`config.mk`:
```
export PLATFORM = ihp-sg13g2
export DESIGN_NAME = seq_step_monitor
export DESIGN_NICKNAME = d
export VERILOG_FILES = /design/src/rtl/seq_mon_pkg.sv /design/src/rtl/seq_step_monitor_classifier.sv /design/src/rtl/seq_step_monitor.sv
export SDC_FILE = /design/constraint.sdc
export NUM_CORES = 1
export LEC_CHECK = 0
export ABC_CLOCK_PERIOD_IN_PS = 2100
export BUFFER_PORTS_ARGS = -buffer_cell sg13g2_buf_1
export CELL_PAD_IN_SITES_DETAIL_PLACEMENT = 2
export CELL_PAD_IN_SITES_GLOBAL_PLACEMENT = 2
export CORE_ASPECT_RATIO = 0.9
export CORE_MARGIN = 20
export CORE_UTILIZATION = 37
export CTS_BUF_LIST = sg13g2_buf_4 sg13g2_buf_8 sg13g2_buf_16
export DETAILED_ROUTE_END_ITERATION = 8
export PLACE_DENSITY_LB_ADDON = 0.1
export SLEW_MARGIN = 5
export SYNTH_ARGS = -nofsm -noshare
export SYNTH_HDL_FRONTEND = slang
export SYNTH_SLANG_ARGS = --single-unit
```
`constraint.sdc`:
```
create_clock -name clk -period 2.1 [get_ports clk]
set_clock_uncertainty 0.05 [all_clocks]
set_input_delay 0.525 -clock clk [delete_from_list [all_inputs] [get_ports clk]]
set_output_delay 0.525 -clock clk [all_outputs]
set_load 0.01 [all_outputs]
```
`src/rtl/seq_mon_pkg.sv`:
```
// seq_mon_pkg
//   Definitions shared by the step monitor and its classifier:
//   - bit positions inside the one-hot status word
//   - FSM state encoding
//   - run direction enum

package seq_mon_pkg;

    // Bit positions inside status[3:0] = {error, hold, decr, incr}
    localparam int ST_INCR = 0;
    localparam int ST_DECR = 1;
    localparam int ST_HOLD = 2;
    localparam int ST_ERR  = 3;

    // FSM state encoding
    localparam logic [1:0] S_EMPTY = 2'd0;
    localparam logic [1:0] S_TRACK = 2'd1;
    localparam logic [1:0] S_FAULT = 2'd2;

    typedef enum logic [1:0] {
        DIR_NONE = 2'd0,
        DIR_UP   = 2'd1,
        DIR_DOWN = 2'd2
    } dir_e;

endpackage

```
`src/rtl/seq_step_monitor_classifier.sv`:
```
// step_classifier
//   Purely combinational. Compares a new sample against the previous one and
//   returns the one-hot class {error, hold, decr, incr}.
// Ports:
//   prev_i   : previous accepted sample
//   in_val_i : new sample
//   class_o  : one-hot class, bit positions from seq_mon_pkg

module step_classifier
    import seq_mon_pkg::*;
#(
    parameter int WIDTH    = 4,
    parameter int MAX_STEP = 1,
    parameter int WRAP_EN  = 0
) (
    input  logic [WIDTH-1:0] prev_i,
    input  logic [WIDTH-1:0] in_val_i,
    output logic [3:0]       class_o
);

    localparam logic [WIDTH-1:0] STEP_MAX = WIDTH'(MAX_STEP);

    logic [WIDTH-1:0] up_diff;
    logic [WIDTH-1:0] dn_diff;
    logic             up_ok;
    logic             dn_ok;

    // Modular differences in both directions. Because MAX_STEP is below half
    // the range, at most one of them can be in 1..MAX_STEP. Without wrap the
    // plain ordering must additionally agree with the direction, which rules
    // out max->0 and 0->max.
    always_comb begin
        up_diff = in_val_i - prev_i;
        dn_diff = prev_i - in_val_i;
        up_ok   = (up_diff != '0) && (up_diff <= STEP_MAX);
        dn_ok   = (dn_diff != '0) && (dn_diff <= STEP_MAX);
        if (WRAP_EN == 0) begin
            up_ok = up_ok && (in_val_i > prev_i);
            dn_ok = dn_ok && (in_val_i < prev_i);
        end

        class_o = '0;
        if (in_val_i == prev_i) begin
            class_o[ST_HOLD] = 1'b1;
        end else if (up_ok) begin
            class_o[ST_INCR] = 1'b1;
        end else if (dn_ok) begin
            class_o[ST_DECR] = 1'b1;
        end else begin
            class_o[ST_ERR] = 1'b1;
        end
    end

endmodule

```
`src/rtl/seq_step_monitor.sv`:
```
// seq_step_monitor
//   Classifies each sampled counter value against the previous one
//   (incr/decr/hold/error), counts errors, tracks same-direction run length
//   and latches a fault after ERR_LIMIT consecutive errors.
// Ports:
//   clk, rst, clr : clock, synchronous reset, synchronous soft clear
//   in_valid      : in_val is presented this cycle
//   in_val        : sampled counter value
//   out_valid     : one-cycle pulse, status valid
//   status        : one-hot {error, hold, decr, incr}, zero when idle
//   err_count     : saturating total error count
//   run_len       : saturating same-direction run length
//   fault         : high while latched in FAULT
//
// state   | meaning
// --------+-----------------------------------------------------------
// EMPTY   | no reference sample yet; next accepted sample is stored only
// TRACK   | classifying every accepted sample against prev
// FAULT   | ERR_LIMIT consecutive errors seen; inputs ignored until clear

module seq_step_monitor
    import seq_mon_pkg::*;
#(
    parameter int WIDTH     = 4,
    parameter int MAX_STEP  = 1,
    parameter int WRAP_EN   = 0,
    parameter int ERR_LIMIT = 3,
    parameter int CNT_W     = 8
) (
    input  logic             clk,
    input  logic             rst,
    input  logic             clr,
    input  logic             in_valid,
    input  logic [WIDTH-1:0] in_val,
    output logic             out_valid,
    output logic [3:0]       status,
    output logic [CNT_W-1:0] err_count,
    output logic [CNT_W-1:0] run_len,
    output logic             fault
);

    localparam int CE_W = $clog2(ERR_LIMIT + 1);

    logic [1:0]       state_q,     state_d;
    logic [WIDTH-1:0] prev_q,      prev_d;
    dir_e             dir_q,       dir_d;
    logic [CE_W-1:0]  consec_q,    consec_d;
    logic [CNT_W-1:0] err_cnt_q,   err_cnt_d;
    logic [CNT_W-1:0] run_q,       run_d;
    logic             out_valid_q, out_valid_d;
    logic [3:0]       status_q,    status_d;
    logic [3:0]       cls;

    step_classifier #(
        .WIDTH    (WIDTH),
        .MAX_STEP (MAX_STEP),
        .WRAP_EN  (WRAP_EN)
    ) u_classifier (
        .prev_i   (prev_q),
        .in_val_i (in_val),
        .class_o  (cls)
    );

    always_comb begin
        state_d     = state_q;
        prev_d      = prev_q;
        dir_d       = dir_q;
        consec_d    = consec_q;
        err_cnt_d   = err_cnt_q;
        run_d       = run_q;
        out_valid_d = 1'b0;
        status_d    = '0;

        case (state_q)
            S_EMPTY: begin
                if (in_valid) begin
                    prev_d  = in_val;
                    state_d = S_TRACK;
                end
            end
            S_TRACK: begin
                if (in_valid) begin
                    out_valid_d = 1'b1;
                    status_d    = cls;
                    prev_d      = in_val;
                    if (cls[ST_ERR]) begin
                        if (err_cnt_q != '1) err_cnt_d = err_cnt_q + CNT_W'(1);
                        consec_d = consec_q + CE_W'(1);
                        run_d    = '0;
                        // The limiting error is still reported this cycle.
                        if (consec_d == CE_W'(ERR_LIMIT)) state_d = S_FAULT;
                    end else begin
                        consec_d = '0;
                        if (cls[ST_INCR]) begin
                            if (dir_q == DIR_UP) begin
                                if (run_q != '1) run_d = run_q + CNT_W'(1);
                            end else begin
                                run_d = CNT_W'(1);
                            end
                            dir_d = DIR_UP;
                        end else if (cls[ST_DECR]) begin
                            if (dir_q == DIR_DOWN) begin
                                if (run_q != '1) run_d = run_q + CNT_W'(1);
                            end else begin
                                run_d = CNT_W'(1);
                            end
                            dir_d = DIR_DOWN;
                        end
                    end
                end
            end
            S_FAULT: begin
                state_d = S_FAULT;
            end
            default: begin
                state_d = S_EMPTY;
            end
        endcase
    end

    // rst and clr share one clear path; either one discards a same-cycle sample.
    always_ff @(posedge clk) begin
        if (rst || clr) begin
            state_q     <= S_EMPTY;
            prev_q      <= '0;
            dir_q       <= DIR_NONE;
            consec_q    <= '0;
            err_cnt_q   <= '0;
            run_q       <= '0;
            out_valid_q <= 1'b0;
            status_q    <= '0;
        end else begin
            state_q     <= state_d;
            prev_q      <= prev_d;
            dir_q       <= dir_d;
            consec_q    <= consec_d;
            err_cnt_q   <= err_cnt_d;
            run_q       <= run_d;
            out_valid_q <= out_valid_d;
            status_q    <= status_d;
        end
    end

    assign out_valid = out_valid_q;
    assign status    = status_q;
    assign err_count = err_cnt_q;
    assign run_len   = run_q;
    assign fault     = (state_q == S_FAULT);

endmodule

```
`ihp-sg13g2_excerpts/config.mk`:
```
# Some lines of ihp-sg13g2/config.mk
# The design's config.mk overrides what is set with ?=.
export DONT_USE_CELLS += \
sg13g2_lgcp_1 \
sg13g2_sighold \
sg13g2_slgcp_1 \
sg13g2_dfrbp_2
export IO_PLACER_V ?= Metal2
export IO_PLACER_H ?= Metal3
export CORE_MARGIN ?= 17.5
export PLACE_DENSITY ?= 0.65
export MIN_ROUTING_LAYER    ?= Metal2
export MAX_ROUTING_LAYER    ?= Metal5
```
`ihp-sg13g2_excerpts/tech.lef`:
```
# Some lines of ihp-sg13g2/lef/sg13g2_tech.lef
LAYER Metal2
  TYPE ROUTING ;
  DIRECTION VERTICAL ;
  PITCH 0.48 ;
  WIDTH 0.20 ;
END Metal2
LAYER Metal3
  TYPE ROUTING ;
  DIRECTION HORIZONTAL ;
  PITCH 0.42 ;
  WIDTH 0.20 ;
END Metal3
LAYER Metal4
  TYPE ROUTING ;
  DIRECTION VERTICAL ;
  PITCH 0.48 ;
  WIDTH 0.20 ;
END Metal4
LAYER Metal5
  TYPE ROUTING ;
  DIRECTION HORIZONTAL ;
  PITCH 0.42 ;
  WIDTH 0.20 ;
END Metal5
# Some lines of ihp-sg13g2/lef/sg13g2_stdcell.lef
SITE CoreSite
  CLASS CORE ;
  SIZE 0.48 BY 3.78 ;
END CoreSite
```
`ihp-sg13g2_excerpts/setRC.tcl`:
```
# Some lines of ihp-sg13g2/setRC.tcl
# Resistance in kohm and capacitance in pF, per um of wire. Final timing uses extracted values instead.
set_layer_rc -layer Metal2 -resistance 2.53519E-03 -capacitance 1.69121E-04
set_layer_rc -layer Metal3 -resistance 1.54329E-03 -capacitance 1.82832E-04
set_layer_rc -layer Metal4 -resistance 6.31424E-04 -capacitance 1.66454E-04
set_layer_rc -layer Metal5 -resistance 6.84051E-04 -capacitance 8.57431E-05
set_wire_rc -signal -resistance 2.07259E-03 -capacitance 1.73072E-04
set_wire_rc -clock -resistance 2.48603E-03 -capacitance 1.44812E-04
```
`ihp-sg13g2_excerpts/cells.lib`:
```
/* An excerpt, not the whole library; the values are those that the flow read. Cells: for some kinds
   of gate, the type with the most total area after synthesis (run 1). Some cells of the worst setup
   path after layout (run 1) are included. Some of that path's arcs have their delay table, in full.
   Further tables are examples, with their first few index points only. Everything else is left out.
   */
/* ihp-sg13g2/lib/sg13g2_stdcell_typ_1p20V_25C.lib */
library (sg13g2_stdcell_typ_1p20V_25C) {
  delay_model : table_lookup;
  capacitive_load_unit (1,pf);
  leakage_power_unit : "1pW";
  time_unit : "1ns";
  voltage_unit : "1V";
  nom_temperature : 25;
  nom_voltage : 1.2;
  operating_conditions (sg13g2_stdcell_typ_1p20V_25C) {
    process : 1;
    temperature : 25;
    voltage : 1.2;
  }
  power_lut_template (POWER_7x7ds1) {
    variable_1 : input_transition_time;
    variable_2 : total_output_net_capacitance;
  }
  lu_table_template (TIMING_DELAY_7x7ds1) {
    variable_1 : input_net_transition;
    variable_2 : total_output_net_capacitance;
  }
  power_lut_template (passive_POWER_7x1ds1) {
    variable_1 : input_transition_time;
  }
  cell (sg13g2_a21oi_1) {
    area : 9.072;
    cell_leakage_power : 114.477;
    pin (Y) {
      direction : "output";
      function : "!((A1*A2)+B1)";
      max_capacitance : 0.3;
      internal_power () {
        related_pin : "B1";
        rise_power (POWER_7x7ds1) {
          index_1 ("0.0186, 0.0966, 0.174");
          index_2 ("0.001, 0.0234, 0.039");
          values ( \
            "0.00220478, 0.00264468, 0.0026041", \
            "0.00214634, 0.00240001, 0.00244723", \
            "0.00229774, 0.00232475, 0.00238325" \
          );
        }
      }
    }
    pin (A1) {
      direction : "input";
      capacitance : 0.00301392;
    }
    pin (A2) {
      direction : "input";
      capacitance : 0.00304949;
    }
    pin (B1) {
      direction : "input";
      capacitance : 0.00287829;
    }
  }
  cell (sg13g2_dfrbpq_1) {
    area : 48.9888;
    cell_leakage_power : 510.516;
    pin (Q) {
      direction : "output";
      function : "IQ";
      max_capacitance : 0.3;
    }
    pin (CLK) {
      direction : "input";
      capacitance : 0.00276968;
      internal_power () {
        rise_power (passive_POWER_7x1ds1) {
          index_1 ("0.0186, 0.0966, 0.174");
          values ( \
            "0.0110468, 0.0106605, 0.0106869" \
          );
        }
      }
    }
    pin (D) {
      direction : "input";
      capacitance : 0.00141962;
    }
    pin (RESET_B) {
      direction : "input";
      capacitance : 0.00508666;
    }
    ff (IQ,IQN) {
      clear : "RESET_B'";
      clocked_on : "CLK";
      next_state : "D";
    }
  }
  cell (sg13g2_mux2_1) {
    area : 18.144;
    cell_leakage_power : 246.339;
    pin (X) {
      direction : "output";
      function : "(!S*A0)+(S*A1)";
      max_capacitance : 0.3;
    }
    pin (A0) {
      direction : "input";
      capacitance : 0.00278055;
    }
    pin (A1) {
      direction : "input";
      capacitance : 0.00288461;
    }
    pin (S) {
      direction : "input";
      capacitance : 0.00505031;
    }
  }
  cell (sg13g2_nand2_2) {
    area : 10.8864;
    pin (Y) {
      direction : "output";
      function : "!(A*B)";
      max_capacitance : 0.6;
      timing () {
        related_pin : "B";
        timing_sense : negative_unate;
        timing_type : combinational;
        cell_fall (TIMING_DELAY_7x7ds1) {
          index_1 ("0.0186, 0.0966, 0.174, 0.3294, 0.6408, 1.263, 2.5074");
          index_2 ("0.001, 0.0468, 0.078, 0.1296, 0.216, 0.36, 0.6");
          values ( \
            "0.0335398, 0.133185, 0.199677, 0.309473, 0.493418, 0.799786, 1.31017", \
            "0.0573555, 0.170153, 0.237361, 0.347459, 0.53152, 0.838136, 1.34871", \
            "0.0707263, 0.201703, 0.271956, 0.383336, 0.567648, 0.874229, 1.38559", \
            "0.0874377, 0.253501, 0.332187, 0.450887, 0.638709, 0.946017, 1.45676", \
            "0.109149, 0.33448, 0.431088, 0.567201, 0.771483, 1.08904, 1.60204", \
            "0.141235, 0.454795, 0.580609, 0.752435, 0.993675, 1.34648, 1.8855", \
            "0.190172, 0.620193, 0.797667, 1.02807, 1.33693, 1.76615, 2.37824" \
          );
        }
      }
    }
    pin (A) {
      direction : "input";
      capacitance : 0.00559162;
    }
    pin (B) {
      direction : "input";
      capacitance : 0.00571313;
    }
  }
  cell (sg13g2_nand3_1) {
    area : 9.072;
    cell_leakage_power : 87.1848;
    pin (Y) {
      direction : "output";
      function : "!(A*B*C)";
      max_capacitance : 0.3;
    }
    pin (A) {
      direction : "input";
      capacitance : 0.00287977;
    }
    pin (B) {
      direction : "input";
      capacitance : 0.00300949;
    }
    pin (C) {
      direction : "input";
      capacitance : 0.00297917;
    }
  }
  cell (sg13g2_nor2_1) {
    area : 7.2576;
    cell_leakage_power : 82.9235;
    pin (Y) {
      direction : "output";
      function : "!(A+B)";
      max_capacitance : 0.3;
    }
    pin (A) {
      direction : "input";
      capacitance : 0.00304068;
    }
    pin (B) {
      direction : "input";
      capacitance : 0.00291906;
    }
  }
  cell (sg13g2_nor3_2) {
    area : 16.3296;
    pin (Y) {
      direction : "output";
      function : "!(A+B+C)";
      max_capacitance : 0.6;
      timing () {
        related_pin : "A";
        timing_sense : negative_unate;
        timing_type : combinational;
        cell_rise (TIMING_DELAY_7x7ds1) {
          index_1 ("0.0186, 0.0966, 0.174, 0.3294, 0.6408, 1.263, 2.5074");
          index_2 ("0.001, 0.0468, 0.078, 0.1296, 0.216, 0.36, 0.6");
          values ( \
            "0.0698204, 0.274513, 0.411829, 0.638429, 1.01783, 1.65016, 2.70379", \
            "0.0948904, 0.301871, 0.439684, 0.66699, 1.04692, 1.67923, 2.73304", \
            "0.109775, 0.323608, 0.461461, 0.688967, 1.06903, 1.70201, 2.75691", \
            "0.128533, 0.362803, 0.502901, 0.731004, 1.11134, 1.74478, 2.79978", \
            "0.149125, 0.428172, 0.57874, 0.814054, 1.19694, 1.83053, 2.88534", \
            "0.168562, 0.527175, 0.698296, 0.957682, 1.35908, 2.00138, 3.05584", \
            "0.199321, 0.666973, 0.881741, 1.18385, 1.63132, 2.31513, 3.39595" \
          );
        }
      }
    }
    pin (A) {
      direction : "input";
      capacitance : 0.00575969;
    }
    pin (B) {
      direction : "input";
      capacitance : 0.0057518;
    }
    pin (C) {
      direction : "input";
      capacitance : 0.00557185;
    }
  }
  cell (sg13g2_or4_2) {
    area : 16.3296;
    pin (X) {
      direction : "output";
      function : "(A+B+C+D)";
      max_capacitance : 0.6;
      timing () {
        related_pin : "B";
        timing_sense : positive_unate;
        timing_type : combinational;
        cell_rise (TIMING_DELAY_7x7ds1) {
          index_1 ("0.0186, 0.0966, 0.174, 0.3294, 0.6408, 1.263, 2.5074");
          index_2 ("0.001, 0.0468, 0.078, 0.1296, 0.216, 0.36, 0.6");
          values ( \
            "0.0765428, 0.150775, 0.194907, 0.266766, 0.386869, 0.586566, 0.918895", \
            "0.120749, 0.195589, 0.239576, 0.311617, 0.431763, 0.631301, 0.963482", \
            "0.152455, 0.229173, 0.273003, 0.344942, 0.464957, 0.664761, 0.99736", \
            "0.199627, 0.280788, 0.324746, 0.396461, 0.516465, 0.71619, 1.04843", \
            "0.267301, 0.356908, 0.400373, 0.471299, 0.590694, 0.789642, 1.12179", \
            "0.360977, 0.467333, 0.511674, 0.582277, 0.700866, 0.898904, 1.23049", \
            "0.479644, 0.610417, 0.659621, 0.731705, 0.849475, 1.04663, 1.37727" \
          );
        }
      }
    }
    pin (A) {
      direction : "input";
      capacitance : 0.00256792;
    }
    pin (B) {
      direction : "input";
      capacitance : 0.00249513;
    }
    pin (C) {
      direction : "input";
      capacitance : 0.0024635;
    }
    pin (D) {
      direction : "input";
      capacitance : 0.00237806;
    }
  }
}
```
**After elaboration in Yosys (flattened, before gate mapping)**

Index checks and enable logic that the tools add are counted.

- Reductions and logical operators: 19
- Shift-type cells: 0
- Bitwise gates (word level): 3
- $lt $le $gt $ge: 4
- Add/subtract/negate cells: 5
- Muxes and demuxes: 23
- Divide/modulo/power cells: 0
- Equal/unequal tests: 12
- Multiply operators: 0

Operators with widths:

| cell | count |
|---|---|
| 2-to-1 mux 8 bit | 6 |
| adder 8 x 1 -> 8 bit (second input constant) | 2 |
| 2-to-1 mux 2 bit | 8 |
| inequality test 8 bit (second input constant) | 2 |
| AND reduction 4 bit | 3 |
| less-or-equal comparator 4 x 1 -> 1 bit (second input constant) | 2 |
| 2-to-1 mux 1 bit | 8 |
| inequality test 2 bit (second input constant) | 4 |
| nonzero test 4 bit | 2 |
| subtractor 4 bit | 2 |
| == test 2 bit (second input constant) | 3 |
| case mux 2 bit (3 select lines) | 1 |
| == test 2 x 1 -> 1 bit (second input constant) | 2 |
| == test 4 bit | 1 |
| > comparator 4 bit | 1 |
| logical AND 1 bit | 4 |
| less-than comparator 4 bit | 1 |
| AND reduction 2 bit | 2 |
| OR reduction 2 bit | 2 |
| NOT 1 bit | 3 |
| AND reduction 3 bit | 1 |
| nonzero test 3 bit | 1 |
| OR reduction 3 bit | 1 |
| adder 2 x 1 -> 2 bit (second input constant) | 1 |
| other kinds (3) | 3 |

- Bits in latches: 0
- Bits in read-only memories: 0
- Register bits: 31
- Word-level logic and storage cells: 74
- Output and inout port bits: 22
- Input port bits: 8
- RAM bits: 0
- Memories kept: 0

**Logic depth before layout (Yosys ltp)**

Gate-level depths: netlist (run 1).

- Word-level depth: 10
- Gate-level depth with buffers: 8
- Depth with buffers taken out: 7

**Modules after synthesis**

From an unflattened synthesis (run 1), not the netlist that was laid out.

- Cell total of the unflattened synthesis: 236
- Area total of the unflattened synthesis: 3441.7 um2

By module, submodules not included:

| module | seq. area each (um2) | cells each | instances | area each (um2) |
|---|---|---|---|---|
| seq_step_monitor | 1518.7 | 188 | 1 | 2968.2 |
| step_classifier | 0.0 | 48 | 1 | 473.5 |

**Least setup slack after synthesis (run 1)**

OpenSTA, ideal clock, no wires.

- Path kind: input to register
- Start: input in_val[2]
- End: register err_cnt_q[1], in the netlist err_count[1]
- Setup time: 0.122 ns
- Required time: 1.928 ns
- Arrival: 1.664 ns
- Stages on the path: 7
- Setup slack: 0.264 ns
- Buffers on the path: 0
- Path through: xor2_1 > mux2_1 > a22oi_1 > a21oi_1 > nor3_2 > and4_1 > mux2_1

- Word-level cells in the longest chain between the ends: 8
- Elaborated cells on any way between the ends: 17
- Classes of those cells: 2 x add/sub; 4 x order compare; 1 x eq/ne; 3 x mux; 7 x reduce/logical

RTL lines:

| element | RTL line | RTL |
|---|---|---|
| start, declared | seq_step_monitor.sv:34 | `input logic [WIDTH-1:0] in_val,` |
| subtractor 4 bit | seq_step_monitor_classifier.sv:34 | `dn_diff = prev_i - in_val_i;` |
| less-or-equal comparator 4 x 1 -> 1 bit or nonzero test 4 bit (tied branches) | seq_step_monitor_classifier.sv:36 | `dn_ok = (dn_diff != '0) && (dn_diff <= STEP_MAX);` |
| logical AND 1 bit | seq_step_monitor_classifier.sv:36 |  |
| logical AND 1 bit | seq_step_monitor_classifier.sv:39 | `dn_ok = dn_ok && (in_val_i < prev_i);` |
| 2-to-1 mux 1 bit | seq_step_monitor_classifier.sv:47 | `end else if (dn_ok) begin` |
| 2-to-1 mux 1 bit | seq_step_monitor_classifier.sv:45 | `end else if (up_ok) begin` |
| 2-to-1 mux 1 bit * | seq_step_monitor_classifier.sv:43 | `if (in_val_i == prev_i) begin` |
| AND reduction 4 bit (no source line) * | n/a |  |
| end signal, assigned | seq_step_monitor.sv:137 | `err_cnt_q <= err_cnt_d;` |
| end, declared | seq_step_monitor.sv:48 | `logic [CNT_W-1:0] err_cnt_q, err_cnt_d;` |

Every way passes the cells marked *; elsewhere a longest branch is shown, timed or not.
A chain may end at the register's enable or synchronous reset.

**Final worst setup path (run 1)**

- Start: input in_val[2]
- End: register err_cnt_q[7], in the netlist err_count[7]

The elaborated chain is that of the path after synthesis.

**Cells and area after synthesis (run 1), for the excerpt's cell types**

Cells by type:

| library cell | count | area of all instances (um2) |
|---|---|---|
| dfrbpq_1 | 31 | 1518.7 |
| a21oi_1 | 16 | 145.2 |
| mux2_1 | 8 | 145.2 |
| nand3_1 | 16 | 145.2 |
| nor2_1 | 14 | 101.6 |
| nor3_2 | 1 | 16.3 |
| or4_2 | 1 | 16.3 |
| nand2_2 | 1 | 10.9 |
| types not in the excerpt (24) | 122 | 1210.1 |
| total | 210 | 3309.4 |

**Cell delays on the worst setup path of the routed design (run 1)**

Extracted parasitics: loads include the wires, and delays are computed at the effective capacitance, not at the whole load.

- Path kind: input to register
- Input arrival: 0.5250 ns

Arc by arc:

| library cell | timing arc | transitions | input wire delay (ns) | input transition (ns) | load (pF) | cell delay (ns) | arrival at the output (ns) |
|---|---|---|---|---|---|---|---|
| buf_1 | A -> X | rise -> rise | 0.0001 | 0.0003 | 0.0348 | 0.1389 | 0.6640 |
| xor2_1 | B -> X | rise -> rise | 0.0006 | 0.1473 | 0.0094 | 0.1692 | 0.8338 |
| buf_1 | A -> X | rise -> rise | 0.0001 | 0.1066 | 0.0177 | 0.1351 | 0.9690 |
| or4_2 | B -> X | rise -> rise | 0.0001 | 0.0808 | 0.0297 | 0.1584 | 1.1275 |
| nand2_2 | B -> Y | rise -> fall | 0.0002 | 0.0754 | 0.0351 | 0.1318 | 1.2596 |
| nor3_2 | A -> Y | fall -> rise | 0.0003 | 0.1173 | 0.0249 | 0.2076 | 1.4674 |
| buf_1 | A -> X | rise -> rise | 0.0002 | 0.1870 | 0.0195 | 0.1616 | 1.6293 |
| nand4_1 | C -> Y | rise -> fall | 0.0002 | 0.0889 | 0.0052 | 0.1360 | 1.7654 |
| a21oi_1 | A2 -> Y | fall -> rise | 0.0000 | 0.1048 | 0.0036 | 0.1010 | 1.8665 |

- Arrival: 1.8665 ns
- Required time: 2.1464 ns
- Setup slack: 0.2798 ns

==> metrics, run 1 <==
Largest stage delay, worst path=0.21 ns; Peak VDD IR=1.98 mV; die width=around 140 µm; Fmax=between 500 and 600 MHz; Clk Latency, worst-skew pair=between 0.2 and 0.25 ns; number of global-route vias before repair=1863; Die Ht=130 µm; first-pass GRT wire length=approximately 12 mm; GRT busiest layer=Metal2; share of cells above drive strength 1=under 10%; final setup fails=0; most common cell after layout, fill and taps aside=buf_1; worst setup path category=primary input to flip-flop; Fin. Hold Viols=0; fin crit period=1.82 ns; drt via density=5.92; CTS tree=built; Worst slew margin=between 90 and 100%; Sum Neg Setup Slack=0 ns; clock slew at reported path FFs=approximately 0.04 ns; # rows=23; yosys warns=1; Worst-Margin Slew=~0.24 ns; Global Route Metal4 Usage=0%; via count=approximately 1.7k; crit-path max FO=6; pin count of the biggest net entering global routing=9; cell breakdown of the critical path=buf_1, xor2_1, buf_1, or4_2, nand2_2, nor3_2, buf_1, nand4_1, a21oi_1; clk sink count=31; H-tree levels=3; TritonCTS Buffers=9; DRT antenna net count=0; Cells after Synth=210; Hold Crit Class=flip-flop to flip-flop; gr usage total=5.69%; core box area=~8600 µm²; GRT Metal3 Usage=under 10%; # IOs=30; register bit total from synthesis=31; Cell Area, Synth=3310 µm²; # DRC=0; sequential-to-total area share from yosys stat=around 46%; Yosys cell types=32; PwrDens=~300 nW/µm²; CP required=2.15 ns; Metal2 usage=roughly 15%; n_diodes=0; slowest stage cell, crit path=nor3_2; Initial Util=38.3%; drt pass-1 iters=4; TAP cells=0; most used cell along the critical path=buf_1; GP Congestion=between 0.4 and 0.5; GR Overflow Total=0; clk buf depth=2; critical path arrival=about 1.9 ns; port bufs=29; Mean Syn Cell Area=approximately 16 µm²; leakage power=roughly 300 nW; Post-DP HPWL=roughly 5.6 mm; RSZ-0062 raised after global routing=no; maxcap violations=0; post-CTS sizing=0; Max Slew Vio Count=0; cell area after layout=approximately 3900 µm²; outcome=finished clean; Area growth syn-to-layout=18.4%; Setup WS post-layout=0.280 ns; Post-Place Worst Slack=around 0.040 ns; Root Buffer=buf_4; antenna violations before repair=0; final worst path period share=a little under 90%; DR iter-0 viols=83; CP Launch Type=primary input; final net count=295; most frequent cells in the layout=buf_1 (40), dfrbpq_1 (31), tiehi (31), nand3_1 (16), a21oi_1 (16); die area=between 15000 and 20000 µm²; Area after DPL=approximately 3800 µm²; WL/cell=24.7 µm; final wirelength=7.07 mm; Post-CTS Setup Repair Bufs=0; max-fanout violation count=0; CTS Hold Bufs=0; Setup crit end kind=flip-flop
cell families (layout without fill, tap and decap cells):
kind of cell / count (synthesis) / count (layout) / share of synthesized area, %
multiplexers: 8 / 8 / 4.39
XOR/XNOR: 5 / 5 / 2.19
AND/OR/NAND/NOR: 111 / 111 / 32.0
flip-flops: 31 / 31 / 45.9
other: 1 / 31 / 0.219
AO/OA/AOI/OAI: 38 / 38 / 12.1
buffers and inverters: 16 / 62 / 3.23
cell usage after synthesis (all sizes together):
cell type,instances,area (µm²)
dfrbpq,31,1520
a21oi,16,145
nand2,16,120
nand3,16,145
nor2,16,123
and2,11,99.8
nor2b,11,107
inv,10,54.4
o21ai,9,81.6
mux2,8,145
nand2b,8,72.6
nor3,7,70.8
a221oi,6,87.1
and4,6,87.1
buf,6,52.6
nor4,6,65.3
a21o,5,63.5
and3,5,63.5
nand4,5,54.4
xor2,4,58.1
a22oi,2,21.7
nand3b,2,25.4
or2,1,9.07
or4,1,16.3
tiehi,1,7.26
xnor2,1,14.5
critical path, delay by kind of cell:
kind	cells	cell delay, ns
XOR/XNOR	1	0.17
buffers and inverters	3	0.44
AND/OR/NAND/NOR	4	0.64
AO/OA/AOI/OAI	1	0.10
area by class of cell:
| type | instances | area, µm² |
|---|---|---|
| clock buffers | 9 | 131 |
| clock inverters | 1 | 5.44 |
| fillers | 592 | 4720 |
| inverters | 10 | 54.4 |
| multi-input cells | 162 | 1680 |
| flip-flops and latches | 31 | 1520 |
| tie cells | 31 | 225 |
| repair buffers | 42 | 308 |
power breakdown:
part	switching (mW)	internal (mW)	total [mW]
sequential	0.00371	0.803	0.807
combinational	0.0446	0.0261	0.0707
clock	0.141	0.158	0.299
metrics by stage:
stage / std cells / power [mW] / util [%] / hold slack, ns
after CTS: 286 / 1.19 / 45.4 / 0.255
after global placement: 276 / 0.884 / 43.8 / 0.240
final: 286 / 1.18 / 45.4 / 0.253
after floorplan: 240 / 0.863 / - / 0.214
after detailed placement: 276 / 0.886 / 43.8 / 0.241
after global routing: 286 / 1.22 / 45.4 / 0.270
per-layer routing:
metal   wire length (µm)  vias to the layer above
Metal3              2960                       18
Metal2              4000                      776
Metal4               116                        2
Metal1                 -                      897
Metal5                 3                        -
state kept, by name, indices dropped and copies added (netlist names):
signal and cells:
out_valid 1, status 4, run_len 8, dir_q 2
prev_q 4, err_count 8, state_q 2, consec_q 2
final timing paths:
| kind | startpoint | end | slack (ns) | depth (start not counted) |
|---|---|---|---|---|
| worst max register to register | prev_q[1] | state_q[0] | 0.48 | 8 |
| worst min-delay path | state_q[1] | state_q[0] | 0.25 | 1 |
| worst min register to register | state_q[1] | state_q[0] | 0.25 | 1 |
| worst max-delay path | in_val[2] | err_count[7] | 0.28 | 9 |
Power figures use the tool's default switching activity.
==> run 2: changes to the inputs <==
--- a/config.mk
+++ b/config.mk
@@ -14,6 +14,7 @@
 export CORE_UTILIZATION = 37
 export CTS_BUF_LIST = sg13g2_buf_4 sg13g2_buf_8 sg13g2_buf_16
 export DETAILED_ROUTE_END_ITERATION = 8
+export GPL_TIMING_DRIVEN = 0
 export PLACE_DENSITY_LB_ADDON = 0.1
 export SLEW_MARGIN = 5
 export SYNTH_ARGS = -nofsm -noshare
==> run 2 against run 1 <==
Sequential share of layout area unchanged. Die area unchanged. Largest power group unchanged. Non-clock buffer count down 1.
==> metrics, run 2 (same netlist as run 1, synthesis figures left out) <==
outcome=finished clean; most used cell along the critical path=buf_1; die area=about 18000 µm²; Detail Route Metal4 WL=162 µm; CP Launch Type=primary input; clk buf depth=2; final worst path period share=between 90% and 100%; first-pass GRT wire length=roughly 11 mm; WL/cell=24.8 µm; clock slew at reported path FFs=about 0.040 ns; fin crit period=between 1.5 and 2 ns; Root Buffer=buf_4; H-tree levels=3; most common cell after layout, fill and taps aside=buf_1; Initial Util=38.3%; share of cells above drive strength 1=6.67%; DRT antenna net count=0; # DRC=0; Setup WS post-layout=roughly 0.17 ns; final net count=~300; wire length on Metal2=4.01 mm; final setup fails=0; drt via density=just under 6; n_diodes=0; leakage power=~300 nW; DR iter-0 viols=80; Fmax=around 520 MHz; number of global-route vias before repair=between 1.5k and 2k; via count=1672; TAP cells=0; Hold Crit Class=flip-flop to flip-flop; clk sink count=31; Area after DPL=about 3800 µm²; max-fanout violation count=0; Post-Place Worst Slack=-0.163 ns; Worst slew margin=a little under nine tenths; Post-DP HPWL=roughly 5.6 mm; Largest stage delay, worst path=approximately 0.19 ns; CTS tree=built; maxcap violations=0; Worst-Margin Slew=about 0.36 ns; GR Overflow Total=0; slowest stage cell, crit path=mux2_1; Max Slew Vio Count=0; # rows=23; cell area after layout=slightly below 4000 µm²; core box area=approximately 8600 µm²; RSZ-0062 raised after global routing=no; crit-path max FO=8; most frequent cells in the layout=buf_1 (38), dfrbpq_1 (31), tiehi (31), nand3_1 (16), a21oi_1 (16); port bufs=29; drt pass-1 iters=4; Clk Latency, worst-skew pair=about 0.22 ns; CP required=between 2 and 2.5 ns; critical path arrival=approximately 2.0 ns; die width=roughly 140 µm; antenna violations before repair=0; Metal3 WL=2.87 mm; Peak VDD IR=~3.2 mV; cell breakdown of the critical path=buf_1, xor2_1, mux2_1, a22oi_1, a21oi_1, nor3_2, buf_1, nand4_1, a221oi_1; TritonCTS Buffers=9; PwrDens=301 nW/µm²; final wirelength=between 7 and 8 mm; GP Congestion=0.482; worst setup path category=primary input to flip-flop; Area growth syn-to-layout=18.4%; gr usage total=about 5.5%; pin count of the biggest net entering global routing=9; CTS Hold Bufs=0; Setup crit end kind=flip-flop; # IOs=30; Fin. Hold Viols=0; Die Ht=approximately 130 µm
-- run 2: changes by cell type in the layout (fill, tap and decap cells not counted), sizes merged --
cell	change
buf	-1
-- run 2: area by class of cell --
type | instances | area [µm²]
flip-flops and latches | 31 | 1520
multi-input cells | 162 | 1680
clock buffers | 9 | 131
clock inverters | 1 | 5.44
plain buffers | 6 | 52.6
repair buffers | 35 | 256
inverters | 10 | 54.4
fillers | 585 | 4720
tie cells | 31 | 225
-- run 2: path summary, 6_finish.rpt --
| kind | end | slack [ns] | start | cells after the start |
|---|---|---|---|---|
| worst min-delay path | state_q[0] | 0.25 | state_q[1] | 1 |
| worst max register to register | err_count[5] | 0.35 | prev_q[1] | 9 |
| worst min register to register | state_q[0] | 0.25 | state_q[1] | 1 |
| worst max-delay path | err_count[5] | 0.17 | in_val[2] | 9 |
-- run 2: what timing repair did --
item                                    in CTS  in global routing
hold endpoints to repair                     0                  0
setup buffers                                0                  2
endpoints found under the setup margin       0                  3
resized for setup                            0                  1
-- run 2: routing by layer --
layer / up-vias / share of wire (%) / global-route usage, %
Metal1: 889 / - / -
Metal2: 763 / 57 / 14.8
Metal3: 18 / 41 / 8.06
Metal4: 2 / 2.3 / 0
Metal5: - / 0.42 / 0
-- run 2: report_power, final --
group | internal, mW | switching, mW | total [mW]
Combinational | 0.0264 | 0.0448 | 0.0713
Clock | 0.158 | 0.143 | 0.301
Sequential | 0.803 | 0.00381 | 0.807
Total | 0.988 | 0.191 | 1.18
-- run 2: critical path, delay by kind of cell --
| family | cells | cell delay, ns |
|---|---|---|
| mux | 1 | 0.19 |
| buf+inv | 2 | 0.33 |
| simple gates | 2 | 0.25 |
| compound gates | 3 | 0.47 |
| xor+xnor | 1 | 0.18 |
-- run 2: per-stage QoR --
| step | utilization (%) | cells | power [mW] | TNS [ns] | hold slack, ns |
|---|---|---|---|---|---|
| after floorplan | - | 240 | 0.863 | 0 | 0.214 |
| after global placement | 43.3 | 269 | 0.882 | -0.647 | 0.240 |
| after detailed placement | 43.6 | 273 | 0.885 | -0.571 | 0.241 |
| after CTS | 45.2 | 283 | 1.19 | 0 | 0.254 |
| after global routing | 45.4 | 285 | 1.22 | 0 | 0.271 |
| final | 45.4 | 285 | 1.18 | 0 | 0.254 |
==> run 3: changes to the inputs <==
==> config.mk (replaced) <==
export PLATFORM = ihp-sg13g2
export DESIGN_NAME = seq_step_monitor
export DESIGN_NICKNAME = d
export VERILOG_FILES = /design/src/rtl/seq_mon_pkg.sv /design/src/rtl/seq_step_monitor_classifier.sv /design/src/rtl/seq_step_monitor.sv
export SDC_FILE = /design/constraint.sdc
export NUM_CORES = 1
export LEC_CHECK = 0
export ABC_AREA = 1
export ABC_CLOCK_PERIOD_IN_PS = 2100
export BUFFER_PORTS_ARGS = -buffer_cell sg13g2_buf_1
export CORE_ASPECT_RATIO = 0.9
export CORE_MARGIN = 20
export CORE_UTILIZATION = 55
export DETAILED_ROUTE_END_ITERATION = 8
export GPL_TIMING_DRIVEN = 0
export PLACE_DENSITY = 0.79
export SLEW_MARGIN = 5
export SYNTH_ARGS = -nofsm -noshare
export SYNTH_HDL_FRONTEND = slang
export SYNTH_SLANG_ARGS = --single-unit
==> run 3 against run 2 <==
Count of clock-buffer cells in the layout did not move. Combinational power rose by 5.8%. Final area fell by 0.37%. Flip-flop and latch count did not move. Sequential power barely moved. Non-clock buffer count fell by 6. Via count fell by 2.9%. Register-to-register slack improved by 0.24 ns. Wire length fell by 21%. Largest cell class unchanged.
==> metrics, run 3 <==
most common cell after layout, fill and taps aside=nand2_1; cell depth of the worst flop-to-flop path=13; clk buf depth=2; Crit. path cell count=12; Post-Place Worst Slack=around 0.21 ns; critical path arrival=around 1.7 ns; CP Launch Type=primary input; Setup WS post-layout=~0.42 ns; CTS tree=built; top post-synthesis cells by count=nand2_1 (62), nor2_1 (36), inv_1 (33); drt via density=roughly 5.0; Crit Reg-Reg Startpoint=run_len[0]; cell breakdown of the critical path=buf_1, inv_1, nand2_1, nand2_1, nor2_1, nand3_1, nand2_2, buf_1, inv_1, nand2_1, nand2_1, nor2_1; die width=around 120 µm; Yosys cell types=25; GR Overflow Total=0; n_diodes=0; port bufs=29; Detail Route Metal4 WL=between 100 and 150 µm; worst setup path category=primary input to flip-flop; DR iter-0 viols=just over 60; yosys warns=1; final worst path period share=about four fifths; GP Congestion=about 0.47; clock slew at reported path FFs=roughly 0.040 ns; Die Ht=114 µm; post-CTS sizing=0; Setup crit end kind=flip-flop; # rows=18; number of global-route vias before repair=approximately 1.6k; Initial Util=59.6%; Hold Crit Class=flip-flop to flip-flop; most used cell along the critical path=nand2_1; register bit total from synthesis=31; sequential-to-total area share from yosys stat=a little under half; WL/cell=approximately 17 µm; Metal3 WL=~2.3 mm; Post-DP HPWL=~4.6 mm; Sum Neg Setup Slack=0 ns; Synth top area share=roughly 46%; Cell Area, Synth=3310 µm²; CP required=~2.2 ns; Layout fillers=a little under 300; TritonCTS Buffers=9; Area after DPL=~3800 µm²; Buffers & Inverters on Critical Path=4; Peak VDD IR=2.21 mV; leakage power=about 110 nW; die area=13800 µm²; final setup fails=0; crit-path max FO=8; RSZ-0062 raised after global routing=no; clk sink count=31; dominant cell type by area after synthesis=dfrbpq_1; R2R Path End=run_len[5]; final wirelength=~5.6 mm; most frequent cells in the layout=nand2_1 (62), nor2_1 (36), buf_1 (35), inv_1 (34); antenna violations before repair=0; via count=between 1.5k and 2k; maxcap violations=0; CP Launch Point=in_val[1]; Root Buffer=buf_4; CTS Hold Bufs=0; synth top area cells=dfrbpq_1 (46%), nand2_1 (14%), nor2_1 (7.9%); PwrDens=slightly above 300 nW/µm²; DRT antenna net count=0; Fmax=roughly 590 MHz; wire length on Metal2=~3.2 mm; Reg2Reg Setup Slack=a little under 0.6 ns; outcome=finished clean; slowest stage cell, crit path=nand3_1; most instantiated library cell after synthesis=nand2_1; Max Slew Vio Count=0; CP Capture Point=run_len[7]; # DRC=0; cell area after layout=around 3900 µm²; max-fanout violation count=0; drt pass-1 iters=4; Clk Latency, worst-skew pair=between 0.2 and 0.25 ns; gr usage total=6.32%; Main synth FF type=dfrbpq_1; CP delay by family, top=simple AND/OR/NAND/NOR gates; Post-CTS Setup Repair Bufs=0; share of cells above drive strength 1=8.87%; first-pass GRT wire length=between 9 and 10 mm; TAP cells=0; Mean Syn Cell Area=about 13 µm²; Worst-Margin Slew=approximately 0.22 ns; Cells after Synth=between 200 and 300; Fin. Hold Viols=0; fin crit period=between 1.5 and 2 ns; # IOs=30; H-tree levels=3; core box area=about 5600 µm²; pin count of the biggest net entering global routing=9; final net count=about 340; Largest stage delay, worst path=around 0.21 ns; Worst slew margin=between 90% and 100%; Area growth syn-to-layout=17.9%
-- run 3: cell type report --
class                      instances  area (µm²)  area share [%]
clock buffer                       9         131            3.35
tie                               31         225            5.76
clock inverter                     1        5.44           0.139
multi-input combinational        182        1550            39.7
sequential                        31        1520            38.9
buffer                             2        14.5           0.372
inverter                          38         220            5.62
timing repair buffer              33         240            6.13
-- run 3: cell families (layout without fill, tap and decap cells) --
logic type	Yosys count	count (layout)	synth area share [%]
xor+xnor	4	4	1.75
buf+inv	40	83	7.07
compound gates	40	40	11.1
flops	31	31	45.9
other cells	1	31	0.219
simple gates	138	138	34.0
-- run 3: metal layers --
metal	global-route usage [%]	vias up	share of wire (%)
Metal1	-	929	-
Metal4	0	3	1.8
Metal3	9.68	23	41
Metal2	16.4	669	57
Metal5	0	-	0.072
-- run 3: power breakdown --
part / internal (mW) / switching, mW / total (mW)
clock network: 0.158 / 0.143 / 0.301
registers: 0.805 / 0.00298 / 0.808
logic: 0.0238 / 0.0515 / 0.0754
total: 0.986 / 0.197 / 1.18
-- run 3: worst reg2reg max path, delay by kind of cell, from the launching register on --
kind / cells / stage delay [ns]
buf+inv: 3 / 0.23
simple gates: 8 / 0.72
compound gates: 2 / 0.15
flops: 1 / 0.23
-- run 3: worst min path at each step --
| stage | slack [ns] | start | cells after the start | to |
|---|---|---|---|---|
| after floorplan | 0.23 | consec_q[1] | 2 | consec_q[1] |
| after global placement | 0.24 | err_count[5] | 2 | err_count[5] |
| after detailed placement | 0.24 | err_count[3] | 2 | err_count[3] |
| after CTS | 0.25 | err_count[3] | 2 | err_count[3] |
| after global routing | 0.28 | err_count[3] | 2 | err_count[3] |
| final | 0.25 | err_count[3] | 2 | err_count[3] |
-- run 3: stage by stage --
| step | util [%] | cells | hold WS [ns] | power (mW) |
|---|---|---|---|---|
| final | 70.3 | 327 | 0.250 | 1.18 |
| after global routing | 70.3 | 327 | 0.280 | 1.23 |
| after CTS | 70.3 | 327 | 0.253 | 1.19 |
| after global placement | 67.4 | 313 | 0.238 | 0.887 |
| after floorplan | - | 284 | 0.232 | 0.872 |
| after detailed placement | 67.9 | 317 | 0.241 | 0.891 |
